<file path="config.mk">
export PLATFORM = ihp-sg13g2
export DESIGN_NAME = serial_sub_ctrl
export DESIGN_NICKNAME = d
export VERILOG_FILES = /design/src/rtl/serial_sub_ctrl.sv
export SDC_FILE = /design/constraint.sdc
export NUM_CORES = 1
export LEC_CHECK = 0
export BUFFER_PORTS_ARGS = -buffer_cell sg13g2_buf_2
export CAP_MARGIN = 20
export CORE_ASPECT_RATIO = 1.25
export CORE_MARGIN = 18
export CORE_UTILIZATION = 38
export CTS_CLUSTER_DIAMETER = 40
export DETAILED_ROUTE_END_ITERATION = 8
export PLACE_DENSITY = 0.65
export SKIP_LAST_GASP = 1
export SLEW_MARGIN = 20
export SYNTH_ARGS = -nofsm -noshare
export SYNTH_HDL_FRONTEND = slang
export SYNTH_SLANG_ARGS = --single-unit
</file>
<file path="constraint.sdc">
create_clock -name clk -period 2.4 [get_ports clk]
set_input_delay 0.36 -clock clk [delete_from_list [all_inputs] [get_ports clk]]
set_output_delay 0.36 -clock clk [all_outputs]
set_load 0.05 [all_outputs]
</file>
<file path="src/rtl/serial_sub_ctrl.sv">
// Bit-serial subtractor: computes a - b - bin one bit per cycle, LSB first,
// with a three-state IDLE/RUN/DONE controller and registered result outputs.

module serial_sub_cell (
  input  logic a_i,
  input  logic b_i,
  input  logic br_i,
  output logic d_o,
  output logic br_o
);
  assign d_o  = a_i ^ b_i ^ br_i;
  assign br_o = (~a_i & b_i) | (~(a_i ^ b_i) & br_i);
endmodule

module serial_sub_ctrl #(
  parameter int WIDTH = 8
) (
  input  logic             clk,
  input  logic             rst_n,
  input  logic             start,
  input  logic             abort,
  input  logic [WIDTH-1:0] a,
  input  logic [WIDTH-1:0] b,
  input  logic             bin,
  output logic             busy,
  output logic             done,
  output logic [WIDTH-1:0] diff,
  output logic             bout
);
  localparam int CW = $clog2(WIDTH);
  localparam logic [CW-1:0] LAST = CW'(WIDTH - 1);

  typedef enum logic [1:0] {IDLE, RUN, DONE} state_t;

  state_t           state_q, state_d;
  logic [CW-1:0]    cnt_q, cnt_d;
  logic             br_q, br_d;
  logic [WIDTH-1:0] a_q, a_d, b_q, b_d, sr_q, sr_d, diff_q, diff_d;
  logic             bout_q, bout_d, busy_q, busy_d, done_q, done_d;
  logic             d_bit, br_nxt, accept;

  // Operand registers shift right so the active bit is always at index 0.
  serial_sub_cell u_cell (
    .a_i (a_q[0]),
    .b_i (b_q[0]),
    .br_i(br_q),
    .d_o (d_bit),
    .br_o(br_nxt)
  );

  // abort outranks start even outside RUN
  assign accept = start && !abort && (state_q != RUN);

  always_comb begin
    state_d = state_q;
    cnt_d   = cnt_q;
    br_d    = br_q;
    a_d     = a_q;
    b_d     = b_q;
    sr_d    = sr_q;
    diff_d  = diff_q;
    bout_d  = bout_q;
    case (state_q)
      RUN: begin
        if (abort) begin
          state_d = IDLE;
        end else begin
          a_d  = a_q >> 1;
          b_d  = b_q >> 1;
          br_d = br_nxt;
          sr_d = {d_bit, sr_q[WIDTH-1:1]};
          if (cnt_q == LAST) begin
            state_d = DONE;
            diff_d  = {d_bit, sr_q[WIDTH-1:1]};
            bout_d  = br_nxt;
          end else begin
            cnt_d = cnt_q + 1'b1;
          end
        end
      end
      default: begin
        if (accept) begin
          state_d = RUN;
          a_d     = a;
          b_d     = b;
          br_d    = bin;
          cnt_d   = '0;
        end else begin
          state_d = IDLE;
        end
      end
    endcase
    busy_d = (state_d == RUN);
    done_d = (state_d == DONE);
  end

  always_ff @(posedge clk or negedge rst_n) begin
    if (!rst_n) begin
      state_q <= IDLE;
      cnt_q   <= '0;
      br_q    <= 1'b0;
      a_q     <= '0;
      b_q     <= '0;
      sr_q    <= '0;
      diff_q  <= '0;
      bout_q  <= 1'b0;
      busy_q  <= 1'b0;
      done_q  <= 1'b0;
    end else begin
      state_q <= state_d;
      cnt_q   <= cnt_d;
      br_q    <= br_d;
      a_q     <= a_d;
      b_q     <= b_d;
      sr_q    <= sr_d;
      diff_q  <= diff_d;
      bout_q  <= bout_d;
      busy_q  <= busy_d;
      done_q  <= done_d;
    end
  end

  assign busy = busy_q;
  assign done = done_q;
  assign diff = diff_q;
  assign bout = bout_q;
endmodule

</file>
==> results of run 1 <==
## cells by family (layout without fill, tap and decap cells)
| group | after synthesis | in the layout | synth area share [%] |
|---|---|---|---|
| and+or+nand+nor | 21 | 21 | 6.594 |
| DFF | 38 | 38 | 58.83 |
| AOI/OAI and AO/OA | 14 | 14 | 4.529 |
| muxes | 44 | 44 | 25.23 |
| xor gates and xnor gates | 2 | 2 | 0.9174 |
| buffers and inverters | 13 | 62 | 3.899 |
## Yosys cell counts
cell       n  area (µm²)
nor2b_1    2       18.14
buf_8      2       47.17
a22oi_1    1       10.85
a21oi_2    1       14.52
a221oi_1   1       14.52
buf_2      2       18.14
mux2_1    44       798.3
nand2b_2   1       14.52
or2_1      1       9.072
nand2_2    1       10.89
inv_1      8       43.55
nor4_1     1       10.89
dfrbpq_1  38        1862
nor3_2     1       16.33
xnor2_1    2       29.03
nor2_1     4       29.03
and2_1     1       9.072
a21o_1     1       12.70
nand3_1    4       36.29
and4_1     1       14.52
o21ai_1    5       45.36
nand2b_1   2       18.14
a21oi_1    5       45.36
nor3_1     1       9.072
nor2b_2    1       12.70
buf_4      1       14.52
## power groups by stage
stage	sequential, mW	combinational (mW)	clock, mW
6_report	1.07	0.171	0.273
5_1_grt	1.09	0.189	0.309
4_1_cts	1.07	0.174	0.285
3_5_place_dp	1.08	0.174	0
3_3_place_gp	1.08	0.168	0
2_1_floorplan	1.07	0.135	0
## metrics by stage
step                      hold slack, ps  total power, mW  cell area, µm²  cells  setup WS [ps]
after global routing               315.1            1.584            3594    181           1077
after floorplan                    276.1            1.201            3164    132           1323
after CTS                          312.7            1.532            3594    181           1139
final                              307.8            1.515            3594    181           1160
after detailed placement           300.0            1.255            3453    170          949.5
after global placement             291.1            1.246            3453    170          979.1
## state kept, by name, summed over array words and instances, names as in the netlist
name	flops
b_q	8
a_q	8
diff	8
bout	1
done	1
state_q	1
sr_q	7
br_q	1
cnt_q	3
## per-layer routing
metal	vias to the layer above	track usage, %	part of all wire [%]
Metal5	-	0	0
Metal2	492	11.29	54
Metal3	8	6.678	45
Metal1	593	-	-
Metal4	0	0	0.51
## final cells by class
class	count	area, µm²	share of cell area [%]
Clock buffer	9	130.6	3.635
Clock inverter	2	10.89	0.3029
Inverter	8	43.55	1.212
Multi-Input combinational cell	81	1179	32.81
Sequential cell	38	1862	51.79
Timing Repair Buffer	43	368.3	10.25
## how the worst max path moves through the flow
stage / startpoint / endpoint / slack, ps / depth (start not counted)
finish: done$_DFF_PN0_ / diff[0]$_DFFE_PN0P_ / 1160 / 5
global route: done$_DFF_PN0_ / diff[1]$_DFFE_PN0P_ / 1080 / 5
CTS: done$_DFF_PN0_ / diff[6]$_DFFE_PN0P_ / 1140 / 5
detailed placement: abort / b_q[4]$_DFFE_PN0P_ / 950 / 6
global placement: abort / b_q[4]$_DFFE_PN0P_ / 980 / 6
floorplan: done$_DFF_PN0_ / bout$_DFFE_PN0P_ / 1320 / 5
## critical path: stages (launching register included)
cell and delay (ps):
dfrbpq_1 200, nand2b_2 130, buf_1 150, nor3_2 200, buf_1 240, mux2_1 210
==> flow_summary_export.csv, run 1 <==
group,metric,value,unit
job,max_cap_violations,0,
global_route,overflow,0,
floorplan,initial_core_util,39.69,%
cells_and_area,antennaDiodeCount,0,
cells_and_area,drive_gt1_share,24.86,%
floorplan,ios,32,
min_path,holdPathEnd,"a_q[7]$_DFFE_PN0P_",
critical_path,path_class,"reg -> reg",
pwr,switching_share,16.46,%
drt,wl_metal3,2.140,mm
global_route,grt_pass1_vias,1213,
floorplan,fp-row-count,26,
timing,tns,0,ps
critical_path,reg2reg_setup_slack,1160,ps
yosys,yosysSeqAreaShare,58.83,%
cells_and_area,final_cell_mix,"mux2_1 (44), dfrbpq_1 (38), buf_2 (31), buf_1 (12), inv_1 (10)",
pwr,pwr-share-clk,18.0,%
pwr,pwr-share-comb,11.3,%
clock_network,clkLatencyLatePin,220,ps
clock_network,numCtsBuffers,9,
timing,tightest_slew,222.6,ps
clock_network,cts.path.max_buffers,2,
clock_network,clk_pin_slew_worst_paths,40,ps
timing,rsz0062_at_grt,"no",
critical_path,required,2510,ps
timing,drv_fanout,0,
pwr,powerDensity,421.6,mW/mm²
run_status,status,"finished, final reports clean",
drt,drtIter0Drc,43,
drt,vias,1093,
pwr,p_switching,0.2494,mW
yosys,synthCells,132,
critical_path,r2r_end,"diff[0]$_DFFE_PN0P_",
drt,firstDrtPassIters,4,
timing,timing.fmax,806.7,MHz
global_route,grt_pass1_wl,7.682,mm
drt,vias_per_cell,6.039,
cells_and_area,area_growth,13.59,%
cells_and_area,fin_util,45.08,%
global_route,grt_usage,4.351,%
global_route,grt_max_degree,9,
timing,clock_skew,3.539,ps
critical_path,worstPathArrival,1340,ps
floorplan,core,0.007972,mm²
global_route,antenna_found_initial,0,
timing,finalCriticalPeriod,1240,ps
floorplan,die_height,138.0,µm
yosys,synth.distinct_cells,26,
clock_network,ctsResizeCount,0,
pwr,p_leak,291.0,nW
place,routabilityCongestion,0.5000,
floorplan,die_w,117.6,µm
yosys,syn-cell-area,0.003164,mm²
cells_and_area,final_common_cell,"mux2_1",
cells_and_area,fillers,473,
critical_path,r2r_start,"done$_DFF_PN0_",
timing,hold_viol_final,0,
critical_path,critPathCaptureType,"register",
critical_path,worstRegToRegCells,5,
drt,wl,4.731,mm
critical_path,cp_max_fo,7,
yosys,syn_area_per_cell,23.97,µm²
clock_network,post-cts-setup-buffers,0,
min_path,hold_depth,2,
min_path,min_path_type,"reg -> reg",
timing,fin_crit_sh,51.65,%
pwr,internal_power,1.266,mW
clock_network,cts_root_buffer,"buf_4",
clock_network,cts_tree,"done",
timing,relSlewSlack,91.12,%
yosys,ys_warn_count,1,
place,port-buffer-count,31,
yosys,ys_ff_latch,38,
clock_network,clock_sinks,38,
pwr,seqPwrFrac,70.7,%
critical_path,cp-start-kind,"register",
timing,maxSlewViolCount,0,
clock_network,hold_buffers,0,
place,dpl.hpwl,3.746,mm
floorplan,dieArea,0.01623,mm²
pwr,ir_worst_vdd,2903,µV
cells_and_area,final_nets,202,
min_path,worstHoldStart,"a_q[7]$_DFFE_PN0P_",
drt,wl_metal4,24,µm
timing,finalSetupViolCount,0,
clock_network,cts_max_level,3,
drt,postRouteAntennaNets,0,
drt,wl_per_cell,26.14,µm
drt,drt-metal2-wl,2.565,mm
drt,drc,0,
floorplan,taps,0,
yosys,syn_nets,153,
(Power assumes the default switching activity.)
==> run 2: changes to the inputs <==
==> constraint.sdc (replaced) <==
create_clock -name clk -period 1.19 [get_ports clk]
set_input_delay 0.1785 -clock clk [delete_from_list [all_inputs] [get_ports clk]]
set_output_delay 0.1785 -clock clk [all_outputs]
set_load 0.05 [all_outputs]
==> flow_summary_export.csv, run 2 (synthesis gave the netlist of run 1 again) <==
group,metric,value,unit
clock_network,cts.path.max_buffers,2,
timing,fin_hold_ws,118.9,ps
floorplan,fp-row-count,26,
clock_network,cts_tree,"done",
timing,hold_viol_final,0,
drt,firstDrtPassIters,4,
floorplan,initial_core_util,39.69,%
floorplan,die_height,138.0,µm
timing,finalSetupViolCount,0,
critical_path,cpPeakStageDelay,210,ps
drt,wl,5.079,mm
clock_network,ctsResizeCount,0,
timing,clock_skew,5.652,ps
critical_path,critPathSlowestCell,"nand2b_2",
place,port-buffer-count,31,
clock_network,numCtsBuffers,9,
drt,drc,0,
global_route,overflow,0,
critical_path,required,1300,ps
clock_network,clkLatencyLatePin,230,ps
pwr,p_switching,0.5204,mW
timing,tightest_slew,233.7,ps
drt,vias_per_cell,6.055,
floorplan,core,0.007972,mm²
critical_path,cp_num_buf_inv,1,
drt,drtIter0Drc,73,
critical_path,path_cells,"nand2b_2 > a21oi_2 > buf_1 > mux2_1",
min_path,min_path_type,"in -> reg",
drt,wl_metal4,141,µm
clock_network,clock_sinks,38,
cells_and_area,final_nets,204,
timing,rsz0062_at_grt,"no",
critical_path,cp_max_fo,8,
timing,timing.fmax,954.1,MHz
clock_network,clk_pin_slew_worst_paths,40,ps
pwr,pwr-share-comb,11.7,%
global_route,grt_usage,4.664,%
critical_path,cp-start-kind,"register",
cells_and_area,antennaDiodeCount,0,
timing,drv_fanout,0,
global_route,grt_max_degree,9,
drt,top_layer,"Metal5",
place,routabilityCongestion,0.4995,
pwr,pwr-share-clk,18.2,%
pwr,powerDensity,845.0,mW/mm²
timing,finalCriticalPeriod,1048,ps
cells_and_area,final_common_cell,"mux2_1",
floorplan,dieArea,0.01623,mm²
drt,postRouteAntennaNets,0,
global_route,antenna_found_initial,0,
critical_path,critPathTopFamily,"simple AND/OR/NAND/NOR gates",
place,dpl.hpwl,3.865,mm
pwr,p_leak,291.7,nW
drt,vias,1108,
floorplan,ios,32,
global_route,grt_pass1_vias,1202,
drt,drt-metal2-wl,2.759,mm
clock_network,cts_root_buffer,"buf_4",
critical_path,worstPathArrival,1160,ps
timing,relSlewSlack,90.68,%
pwr,internal_power,2.559,mW
run_status,status,"finished, final reports clean",
cells_and_area,area_growth,15.19,%
drt,wl_per_cell,27.75,µm
floorplan,taps,0,
global_route,grt_pass1_wl,8.028,mm
cells_and_area,final_cell_mix,"mux2_1 (44), dfrbpq_1 (38), buf_2 (34), buf_4 (11), inv_1 (10)",
pwr,seqPwrFrac,70.1,%
pwr,power,3.080,mW
cells_and_area,drive_gt1_share,27.87,%
pwr,switching_share,16.89,%
timing,maxSlewViolCount,0,
floorplan,die_w,117.6,µm
timing,tns,0,ps
drt,wl_metal3,2.172,mm
clock_network,post-cts-setup-buffers,0,
clock_network,hold_buffers,0,
pwr,ir_worst_vdd,3961,µV
critical_path,critPathCaptureType,"register",
timing,fin_crit_sh,88.07,%
job,max_cap_violations,0,
critical_path,path_class,"reg -> reg",
critical_path,reg2reg_setup_slack,140,ps
clock_network,cts_max_level,3,
run 2: final timing paths:
| check | startpoint | end | depth (start not counted) |
|---|---|---|---|
| max | done$_DFF_PN0_ | b_q[5]$_DFFE_PN0P_ | 4 |
| min | a[7] | a_q[7]$_DFFE_PN0P_ | 3 |
| max reg2reg | done$_DFF_PN0_ | b_q[5]$_DFFE_PN0P_ | 4 |
| min reg2reg | a_q[7]$_DFFE_PN0P_ | a_q[7]$_DFFE_PN0P_ | 2 |
| max in group asynchronous | rst_n | diff[0]$_DFFE_PN0P_ | 3 |
| min in group asynchronous | rst_n | a_q[3]$_DFFE_PN0P_ | 1 |
run 2: worst min-delay path, cell delays in order:
cell and delay, ps:
buf_2 60, nand3_1 40, o21ai_1 40
run 2: stage by stage:
stage | instance area (µm²) | utilization [%] | instances | setup slack, ps
3_3_place_gp | 3504 | 43.95 | 172 | 180.3
4_1_cts | 3645 | 45.72 | 183 | 131.4
2_1_floorplan | 3164 | - | 132 | 112.9
3_5_place_dp | 3504 | 43.95 | 172 | 145.2
5_1_grt | 3645 | 45.72 | 183 | 65.83
6_report | 3645 | 45.72 | 183 | 141.9
run 2: final cells by class:
class,instances,area (µm²)
fillers,462,4327
flip-flops and latches,38,1862
multi-input cells,81,1179
repair buffers,45,419.1
clock buffers,9,130.6
inverters,8,43.55
clock inverters,2,10.89
run 2: power groups by stage:
| stage | clock network [mW] | logic (mW) | registers [mW] |
|---|---|---|---|
| after global placement | 0 | 0.347 | 2.17 |
| after floorplan | 0 | 0.271 | 2.15 |
| after CTS | 0.590 | 0.365 | 2.16 |
| after detailed placement | 0 | 0.363 | 2.18 |
| final | 0.561 | 0.359 | 2.16 |
| after global routing | 0.639 | 0.394 | 2.19 |
run 2: layer usage:
layer	up-vias	GRT usage, %
Metal1	598	-
Metal2	481	12.82
Metal3	27	6.613
Metal4	2	0
Metal5	-	0
